## src/rtl/reg_file_pkg.sv

```systemverilog
// rtl/reg_file_pkg.sv - shared sizing and slicing helpers for the scoreboarded register file
package reg_file_pkg;

  // Address width for an NREG-entry file; never narrower than one bit.
  function automatic int aw_of(input int nreg);
    return (nreg > 2) ? $clog2(nreg) : 1;
  endfunction

  // Highest value a pending counter can hold; reservations stall there.
  function automatic int cnt_sat(input int cnt_w);
    return (1 << cnt_w) - 1;
  endfunction

  // Width needed to count how many write ports release one register at once.
  function automatic int dec_w_of(input int nwp);
    return (nwp > 1) ? $clog2(nwp + 1) : 1;
  endfunction

  // Low bit of port idx inside a packed per-port vector of the given field width.
  function automatic int slice_lo(input int idx, input int width);
    return idx * width;
  endfunction

endpackage

```

## src/rtl/reg_file_sb_if.sv

```systemverilog
// rtl/reg_file_sb_if.sv - read, write, reserve and flush bundle of the register file
interface reg_file_sb_if #(
  parameter int XLEN = 32,
  parameter int NREG = 32,
  parameter int NRP  = 2,
  parameter int NWP  = 2
);
  import reg_file_pkg::*;

  localparam int AW = aw_of(NREG);

  logic [NRP*AW-1:0]   raddr;
  logic [NRP*XLEN-1:0] rdata;
  logic [NRP-1:0]      rbusy;
  logic [NWP-1:0]      we;
  logic [NWP-1:0]      wrel;
  logic [NWP*AW-1:0]   waddr;
  logic [NWP*XLEN-1:0] wdata;
  logic                rsv_valid;
  logic [AW-1:0]       rsv_addr;
  logic                rsv_ready;
  logic                flush;

  modport master (
    output raddr, we, wrel, waddr, wdata, rsv_valid, rsv_addr, flush,
    input  rdata, rbusy, rsv_ready
  );

  modport slave (
    input  raddr, we, wrel, waddr, wdata, rsv_valid, rsv_addr, flush,
    output rdata, rbusy, rsv_ready
  );

endinterface

```

## src/rtl/rf_pend_cnt.sv

```systemverilog
// rtl/rf_pend_cnt.sv - saturating up/down pending-write counter for one register
module rf_pend_cnt #(
  parameter int CNT_W = 2,
  parameter int DW    = 2
) (
  input  logic             clk,
  input  logic             reset,
  input  logic             inc,
  input  logic [DW-1:0]    dec_count,
  input  logic             clr,
  output logic [CNT_W-1:0] count
);

  // One spare bit so the increment and the release total never wrap.
  localparam int SW = ((CNT_W > DW) ? CNT_W : DW) + 1;

  logic [SW-1:0] up;
  logic [SW-1:0] dn;

  always_comb begin
    up = SW'(count) + SW'(inc && (count != '1));
    dn = SW'(dec_count);
  end

  always_ff @(posedge clk) begin
    if (reset || clr) begin
      count <= '0;
    end else if (dn >= up) begin
      count <= '0;
    end else begin
      count <= CNT_W'(up - dn);
    end
  end

endmodule

```

## src/rtl/reg_file_sb.sv

```systemverilog
// rtl/reg_file_sb.sv - multi-port integer register file with pending-write scoreboard
module reg_file_sb
  import reg_file_pkg::*;
#(
  parameter int XLEN   = 32,
  parameter int NREG   = 32,
  parameter int NRP    = 2,
  parameter int NWP    = 2,
  parameter int CNT_W  = 2,
  parameter int BYPASS = 1
) (
  input  logic         clk,
  input  logic         reset,
  reg_file_sb_if.slave bus
);

  localparam int AW  = aw_of(NREG);
  localparam int DW  = dec_w_of(NWP);
  localparam int SAT = cnt_sat(CNT_W);

  logic [XLEN-1:0]                 mem [NREG];
  logic [NREG-1:0][CNT_W-1:0]      cnt;
  logic [DW-1:0]                   rel_cnt [NREG];
  logic [AW-1:0]                   wa [NWP];
  logic [XLEN-1:0]                 wd [NWP];
  logic                            rsv_ready;
  logic                            rsv_fire;

  for (genvar j = 0; j < NWP; j++) begin : g_wport
    assign wa[j] = bus.waddr[slice_lo(j, AW) +: AW];
    assign wd[j] = bus.wdata[slice_lo(j, XLEN) +: XLEN];
  end

  // Number of write ports releasing each register this cycle.
  always_comb begin
    for (int r = 0; r < NREG; r++) begin
      rel_cnt[r] = '0;
    end
    for (int j = 0; j < NWP; j++) begin
      if (bus.we[j] && bus.wrel[j] && (wa[j] != '0)) begin
        rel_cnt[wa[j]] = rel_cnt[wa[j]] + DW'(1);
      end
    end
  end

  // Ready looks only at the registered count, never at this cycle's releases.
  assign rsv_ready     = reset || (bus.rsv_addr == '0) || (cnt[bus.rsv_addr] != CNT_W'(SAT));
  assign rsv_fire      = bus.rsv_valid && rsv_ready && !bus.flush;
  assign bus.rsv_ready = rsv_ready;

  assign cnt[0] = '0;
  for (genvar r = 1; r < NREG; r++) begin : g_cnt
    rf_pend_cnt #(
      .CNT_W(CNT_W),
      .DW   (DW)
    ) u_cnt (
      .clk      (clk),
      .reset    (reset),
      .inc      (rsv_fire && (bus.rsv_addr == AW'(r))),
      .dec_count(rel_cnt[r]),
      .clr      (bus.flush),
      .count    (cnt[r])
    );
  end

  // Later ports override earlier ones, so the highest-index writer wins.
  always_ff @(posedge clk) begin
    if (reset) begin
      for (int r = 0; r < NREG; r++) begin
        mem[r] <= '0;
      end
    end else begin
      for (int j = 0; j < NWP; j++) begin
        if (bus.we[j] && (wa[j] != '0)) begin
          mem[wa[j]] <= wd[j];
        end
      end
    end
  end

  for (genvar i = 0; i < NRP; i++) begin : g_rport
    logic [AW-1:0]   a;
    logic [XLEN-1:0] d;
    logic            b;

    assign a = bus.raddr[slice_lo(i, AW) +: AW];

    always_comb begin
      d = mem[a];
      b = (cnt[a] != '0);
      if (BYPASS != 0) begin
        for (int j = 0; j < NWP; j++) begin
          if (bus.we[j] && (wa[j] == a)) begin
            d = wd[j];
          end
        end
        b = int'(cnt[a]) > int'(rel_cnt[a]);
      end
      if (reset || (a == '0)) begin
        d = '0;
        b = 1'b0;
      end
    end

    assign bus.rdata[slice_lo(i, XLEN) +: XLEN] = d;
    assign bus.rbusy[i] = b;
  end

endmodule

```

## src/flat_wrapper.sv

```systemverilog
// flat-port wrapper written by rule: the top's interface ports become plain ports
module reg_file_sb_flat import reg_file_pkg::*;
#(
  parameter int XLEN   = 32,
  parameter int NREG   = 32,
  parameter int NRP    = 2,
  parameter int NWP    = 2,
  parameter int CNT_W  = 2,
  parameter int BYPASS = 1
)
  (clk, reset, bus_raddr, bus_we, bus_wrel, bus_waddr, bus_wdata, bus_rsv_valid, bus_rsv_addr, bus_flush, bus_rdata, bus_rbusy, bus_rsv_ready);
  reg_file_sb_if #(.XLEN(XLEN), .NREG(NREG), .NRP(NRP), .NWP(NWP)) bus_i ();
  input  logic clk;
  input  logic reset;
  input wire logic [$bits(bus_i.raddr)-1:0] bus_raddr;
  input wire logic [$bits(bus_i.we)-1:0] bus_we;
  input wire logic [$bits(bus_i.wrel)-1:0] bus_wrel;
  input wire logic [$bits(bus_i.waddr)-1:0] bus_waddr;
  input wire logic [$bits(bus_i.wdata)-1:0] bus_wdata;
  input wire logic [$bits(bus_i.rsv_valid)-1:0] bus_rsv_valid;
  input wire logic [$bits(bus_i.rsv_addr)-1:0] bus_rsv_addr;
  input wire logic [$bits(bus_i.flush)-1:0] bus_flush;
  output wire logic [$bits(bus_i.rdata)-1:0] bus_rdata;
  output wire logic [$bits(bus_i.rbusy)-1:0] bus_rbusy;
  output wire logic [$bits(bus_i.rsv_ready)-1:0] bus_rsv_ready;
  assign bus_i.raddr = bus_raddr;
  assign bus_i.we = bus_we;
  assign bus_i.wrel = bus_wrel;
  assign bus_i.waddr = bus_waddr;
  assign bus_i.wdata = bus_wdata;
  assign bus_i.rsv_valid = bus_rsv_valid;
  assign bus_i.rsv_addr = bus_rsv_addr;
  assign bus_i.flush = bus_flush;
  assign bus_rdata = bus_i.rdata;
  assign bus_rbusy = bus_i.rbusy;
  assign bus_rsv_ready = bus_i.rsv_ready;
  reg_file_sb #(.XLEN(XLEN), .NREG(NREG), .NRP(NRP), .NWP(NWP), .CNT_W(CNT_W), .BYPASS(BYPASS)) u_core (.clk(clk), .reset(reset), .bus(bus_i));
endmodule
```

## config.mk

```make
export PLATFORM = asap7
export DESIGN_NAME = reg_file_sb_flat
export DESIGN_NICKNAME = d
export VERILOG_FILES = /design/src/rtl/reg_file_pkg.sv /design/src/rtl/reg_file_sb_if.sv /design/src/rtl/rf_pend_cnt.sv /design/src/rtl/reg_file_sb.sv /design/src/flat_wrapper.sv
export SDC_FILE = /design/constraint.sdc
export NUM_CORES = 2
export LEC_CHECK = 0
export ABC_CLOCK_PERIOD_IN_PS = 1030
export BUFFER_PORTS_ARGS = -buffer_cell BUFx2_ASAP7_75t_R
export CORE_AREA = 1 1 50.7 50.9
export CORNER = TC
export CTS_CLUSTER_DIAMETER = 40
export DETAILED_ROUTE_END_ITERATION = 12
export DIE_AREA = 0 0 51.7 51.9
export PLACE_DENSITY = 0.68
export SYNTH_ARGS = -nofsm -noshare
export SYNTH_HDL_FRONTEND = slang
export SYNTH_SLANG_ARGS = --single-unit
export TNS_END_PERCENT = 10
```

## constraint.sdc

```tcl
# times in ps, capacitances in fF
create_clock -name clk -period 1030 [get_ports clk]
set_clock_uncertainty 15 [all_clocks]
set_input_delay 309 -clock clk [delete_from_list [all_inputs] [get_ports clk]]
set_output_delay 309 -clock clk [all_outputs]
set_load 0.5 [all_outputs]
```

# After elaboration in Yosys (flattened, before gate mapping)
# Memory sizes are Yosys's and may differ from the RTL's.
# Cells that the tools add are included.
[word_totals]
register_bits = 62
ramBits = 1024
rom_bits = 64
in_bits = 97
out_inout_bits = 67
mem_count = 2
[op_classes]
add_sub_neg = 64
order_cmp = 42
eq_ne = 67
mux = 46
bitwise_logic = 5
n_reduce_logical = 120
[memory_table]
columns = ["memory", "words", "word_bits", "read_ports", "rd_ports_with_merged_regs", "wr", "line_no", "text"]
rows = [
  ["u_core.mem", 32, 32, 2, 0, 32, "reg_file_sb.sv:21", "logic [XLEN-1:0] mem [NREG];"],
  ["(name not given)", 32, 2, 1, 0, 0, "reg_file_sb.sv:41", "rel_cnt[wa[j]] = rel_cnt[wa[j]] + DW'(1);"],
]
[op_table]
columns = ["op", "n"]
rows = [
  ["$mux W32", 8],
  ["$mux W64", 2],
  ["$add A2 B1 Y3", 31],
  ["$ge A2 B3 Y1", 31],
  ["$eq A5 B5 Y1 const B", 16],
  ["$logic_and A1 B1 Y1", 76],
  ["$and A64 B64 Y64", 1],
  ["$bwmux W64", 1],
  ["$ne A2 B2 Y1 const B", 32],
  ["$reduce_or A32 Y1", 2],
  ["$reduce_or A2 Y1", 31],
  ["$sub A2 B2 Y2", 31],
  ["$bmux W2 S5", 6],
  ["$eq A5 B4 Y1 const B", 8],
  ["$mux W2", 13],
  ["$ge A6 B6 Y1 const B", 4],
  ["$not A5 Y6", 4],
  ["$demux W2 S5", 2],
  ["$eq A5 B3 Y1 const B", 4],
  ["$eq A5 B5 Y1", 4],
  ["$lt A5 B6 Y1 const B", 3],
  ["$logic_not A5 Y1", 3],
  ["$lt A6 B1 Y1 const B", 2],
  ["$mux W1", 12],
  ["8 further kinds", 17],
]

# Logic depth before layout (Yosys ltp)
[depth]
depth_word = 18
mapped_depth = 15
mapped_depth_nobuf = 10

# Cells and area by module
# A second synthesis with hierarchy kept.
[hier_totals]
cells_unflattened = 11290
area_unflattened_um2 = 1233.935
[modules_own_cells]
columns = ["mod", "n_inst", "cells_per_inst", "area_each_um2", "seq_area_each_um2"]
rows = [
  ["reg_file_sb", 1, 10732, 1172.917, 289.267],
  ["rf_pend_cnt", 31, 18, 1.968, 0.583],
]

# Worst setup path before layout
# No wires, ideal clock.
[synth_path]
kind = "input to output"
start = "input port bus_waddr[2]"
end = "output port bus_rbusy[1]"
arrival_time_ps = 682.9
slack_ps = 23.1
path_stages = 13
path_buffers = 3
path_cell_list = "BUFx4f > NAND2x1 > OR5x1 > AND2x2 > OR4x1 > BUFx6f > OR4x2 > NAND2x2 > OA211x2 > AO211x2 > AO33x2 > AO31x2 > BUFx2"
[synth_via]
elab_chain_len = 18
elab_cells_between_ends = 25
cone_classes = "2 x add/sub; 3 x order compare; 14 x mux; 2 x bitwise; 3 x reduce/logical; 1 x memory"
[synth_lines]
columns = ["item", "line_no", "text"]
rows = [
  ["from (decl)", "flat_wrapper.sv:18", "input wire logic [$bits(bus_i.waddr)-1:0] bus_waddr;"],
  ["$not A5 Y6 (implied by the code)", "reg_file_sb.sv:41", ""],
  ["$mem_v2 Z32 W2 (tied with other cells)", "--", ""],
  ["$mux W2 (implied by the code) or $logic_and A1 B1 Y1 (tied branches)", "reg_file_sb.sv:41", ""],
  ["$mux W2 (implied by the code)", "reg_file_sb.sv:41", ""],
  ["$add A2 B1 Y2 or $demux W2 S5 (tied branches)", "reg_file_sb.sv:41", ""],
  ["$and A64 B64 Y64 (no line)", "--", ""],
  ["$mux W64 *", "reg_file_sb.sv:40", "if (bus.we[j] && bus.wrel[j] && (wa[j] != '0)) begin"],
  ["$bmux W2 S5", "reg_file_sb.sv:41", ""],
  ["$mux W2 (implied by the code) (2 in series)", "reg_file_sb.sv:41", ""],
  ["$add A2 B1 Y2", "reg_file_sb.sv:41", ""],
  ["$bwmux W64", "reg_file_sb.sv:41", ""],
  ["$mux W64 *", "reg_file_sb.sv:40", ""],
  ["$bmux W2 S5 *", "reg_file_sb.sv:97", "b = int'(cnt[a]) > int'(rel_cnt[a]);"],
  ["$mux W2 (implied by the code) * (2 in series)", "reg_file_sb.sv:97", ""],
  ["$gt A2 B2 Y1 *", "reg_file_sb.sv:97", ""],
  ["$mux W1 *", "reg_file_sb.sv:99", "if (reset || (a == '0)) begin"],
  ["to (decl)", "flat_wrapper.sv:24", "output wire logic [$bits(bus_i.rbusy)-1:0] bus_rbusy;"],
]
# Mark *: on every way between the ends. The rest lies on a longest branch, timed or not. The select of a mux whose other input is x is not followed.

# Worst setup path after layout
[layout_path]
start = "input port bus_raddr[6]"
end = "output port bus_rbusy[1]"
[layout_via]
elab_chain_len = 6
elab_cells_between_ends = 12
cone_classes = "3 x order compare; 6 x mux; 1 x bitwise; 2 x reduce/logical"
[layout_lines]
columns = ["item", "line_no", "text"]
rows = [
  ["from (decl)", "flat_wrapper.sv:15", "input wire logic [$bits(bus_i.raddr)-1:0] bus_raddr;"],
  ["$not A5 Y6 (implied by the code)", "reg_file_sb.sv:97", ""],
  ["$bmux W2 S5 or $ge A6 B6 Y1 (tied branches)", "reg_file_sb.sv:97", ""],
  ["$mux W2 (implied by the code) (2 in series)", "reg_file_sb.sv:97", ""],
  ["$gt A2 B2 Y1", "reg_file_sb.sv:97", ""],
  ["$mux W1 *", "reg_file_sb.sv:99", ""],
]
# Mark *: on every way between the ends. The rest lies on a longest branch, timed or not.

==> run metrics <==
clk sinks=1,054; num rows=184; Area Overhead vs Synth=1.402%; Critical Path AT=717 ps; max cap viols=0; largest net degree at the start of global routing=161; fin area=1247 µm²; fraction of layout cells with a size suffix above 1=29.83%; worst-path fanout max=19; hold depth=2; Top Ports=164; Synth cell types=43; Remaining DRCs=0; Max H-tree Level=3; Core Region=2465 µm²; number of buffers created by CTS=66; Critical Path Source Type=input port; clock tree from TritonCTS=done; WHS=50.48 ps; Max clock buf depth=3; vias per inst=10.65; Placed Cells=10.94k; R2R depth=10; commonest non-fill, non-tap cell in the layout=OR3x1; top_reg_cell synth=DFFHQNx1; commonest cells after routing, fill and taps aside=1,661 x OR3x1, 1,593 x INVx1, 1,106 x OA211x2; Peak VDD IR=0.001713 V; DRT Pass-1 Iters=8; ANT cells=0; port bufs=163; Worst-Skew Late Latency=105 ps; hold_buf cts=0; unrepaired setup endpoints after global routing=yes; gr ovfl total=0; Final setup viols=8; Clk pwr share=40.2%; Gate power share=19.4%; Fmax=0.9603 GHz; Syn Inst Count=11.22k; Die X=51.70 µm; Seq pwr share=40.4%; first-pass GRT wire length=64.68 mm; Static Leakage=1206 nW; global placer's final weighted congestion=0.6344; Pwr Density=2521 nW/µm²; Crit Path Category=input port to primary output; internal cell power=2.260 mW; synthesized cell area=1230 µm²; Non-Filler Instances=11.06k; Final WS setup=-11.39 ps; max-slew violations=150; pre-CTS setup slack=-15.48 ps; Die Span Y=51.90 µm; switching share of power=28.09%; die area=2683 µm²; Slew @ Worst Pin=391.5 ps; WL/cell=4.291 µm; failing checks=max-slew violations, negative setup slack; sequential-to-total area share from yosys stat=24.99%; period utilization=101.1%; Mean Syn Cell Area=0.1096 µm²; fin crit period=1041 ps; Detailed Route WL=47.47 mm; Starting DRT DRC Count=5,775; net switching power=882.9 µW; GRT Util Overall=19.95%; critical path data required time=706 ps; Final ANT Viol Nets=0; Hold/Removal Path Class=flip-flop to flip-flop; final net count=10.65k; Rel. slew slack=-22.34%; Synth Register Bits=1,054; Post-DP Area=1209 µm²; vias in the first global route=97.11k; Initial Utilization=49.88%; Via Count=117.8k; Async SR Flop Fraction=0%; final hold vios=0; clock slew at reported path FFs=15 ps; clock root buffer=BUFx16f; Worst Setup End Kind=primary output; dpl hpwl=28.11 mm; Net Count, Synth=11.32k; synth warn=1; outcome=finished with violations
-- path summary, 6_finish.rpt --
check | slack (ps) | start | endpoint
min | 50 | u_core.g_cnt[8].u_cnt.count[1]$_SDFF_PP0_ | u_core.g_cnt[8].u_cnt.count[1]$_SDFF_PP0_
max reg2reg | 577 | u_core.g_cnt[8].u_cnt.count[0]$_SDFF_PP0_ | u_core.g_cnt[15].u_cnt.count[0]$_SDFF_PP0_
min reg2reg | 50 | u_core.g_cnt[8].u_cnt.count[1]$_SDFF_PP0_ | u_core.g_cnt[8].u_cnt.count[1]$_SDFF_PP0_
max | -11 | bus_raddr[6] | bus_rbusy[1]
-- stage by stage --
| stage | power [mW] | TNS (ps) | util, % |
|---|---|---|---|
| floorplan | 1.783 | 0 | - |
| detailed placement | 1.900 | -26.07 | 49.02 |
| CTS | 3.110 | 0 | 50.53 |
| global route | 3.173 | -13.17 | 50.58 |
| finish | 3.144 | -38.73 | 50.58 |
| global placement | 1.895 | -27.24 | 49.02 |
-- power by group through the flow --
stage / Combinational [mW] / Clock (mW) / Sequential (mW)
final: 0.611 / 1.26 / 1.27
after global placement: 0.584 / 0 / 1.31
after CTS: 0.591 / 1.25 / 1.27
after floorplan: 0.473 / 0 / 1.31
after detailed placement: 0.588 / 0 / 1.31
after global routing: 0.619 / 1.28 / 1.27
-- final cells by class --
cell class	count	area, µm²
repair buffers	657	68.57
clock buffers	98	34.38
flip-flops and latches	1054	307.3
inverters	1606	70.61
clock inverters	19	2.508
well taps	461	13.44
fillers	12500	1218
multi-input cells	7168	750.2
-- critical path: stages --
cell	delay, ps
BUFx8	29
INVx4	29
BUFx6f	34
BUFx3	48
NAND2x1	29
OA222x2	40
OA211x2	37
OR4x1	40
AO33x2	43
AO31x2	24
BUFx3	19
-- cells in the mapped netlist (all sizes together) (5+ instances only) --
cell	instances	share of area [%]
AND4	45	0.37
XOR2	6	0.078
NOR3	5	0.065
OA211	1106	10
OR3	1661	12
AOI22	16	0.19
AO22	15	0.16
OR5	5	0.047
BUF	1392	8.3
AOI21	46	0.44
OR4	50	0.42
NAND3	5	0.065
AOI211	7	0.10
INV	1606	5.7
NAND2	1061	7.6
OA21	1053	8.7
AO21	218	1.6
AO211	7	0.13
NOR2	116	0.83
OR2	73	0.52
AND5	23	0.22
AND2	93	0.66
AO32	13	0.12
OA221	8	0.15
AND3	396	2.8
DFFHQN	1054	25
XNOR2	16	0.21
AO221	1067	13
OAI21	42	0.40
-- registers in the layout (all words and copies together) (netlist names) --
register / cells
u_core.g_cnt.u_cnt.count: 62
u_core.mem: 992
-- logic make-up (layout without fill, tap and decap cells) --
family          count (synthesis)  after routing  synth area share (%)
compound gates               3613           3613                 35.34
simple gates                 3533           3533                 25.38
buf+inv                      2998           2380                 14.01
flops                        1054           1054                 24.99
xor+xnor                       22             22                0.2869
-- what timing repair did --
item	CTS	global route
setup buffers	0	1
cloned	0	0
pin swaps	13	9
endpoints found under the hold margin	0	0
endpoints found under the setup margin	2	2
gates resized for setup	12	10
-- per-layer routing --
metal,GRT usage [%],vias to the layer above,wire length [µm]
M7,0,-,13
M2,42.44,61170,12390
M5,6.786,116,2902
M3,39.46,15690,21530
M4,8.869,2109,10450
M6,0.3850,10,186
M1,-,38680,-
No activity file was read; power rests on OpenSTA's default activity.
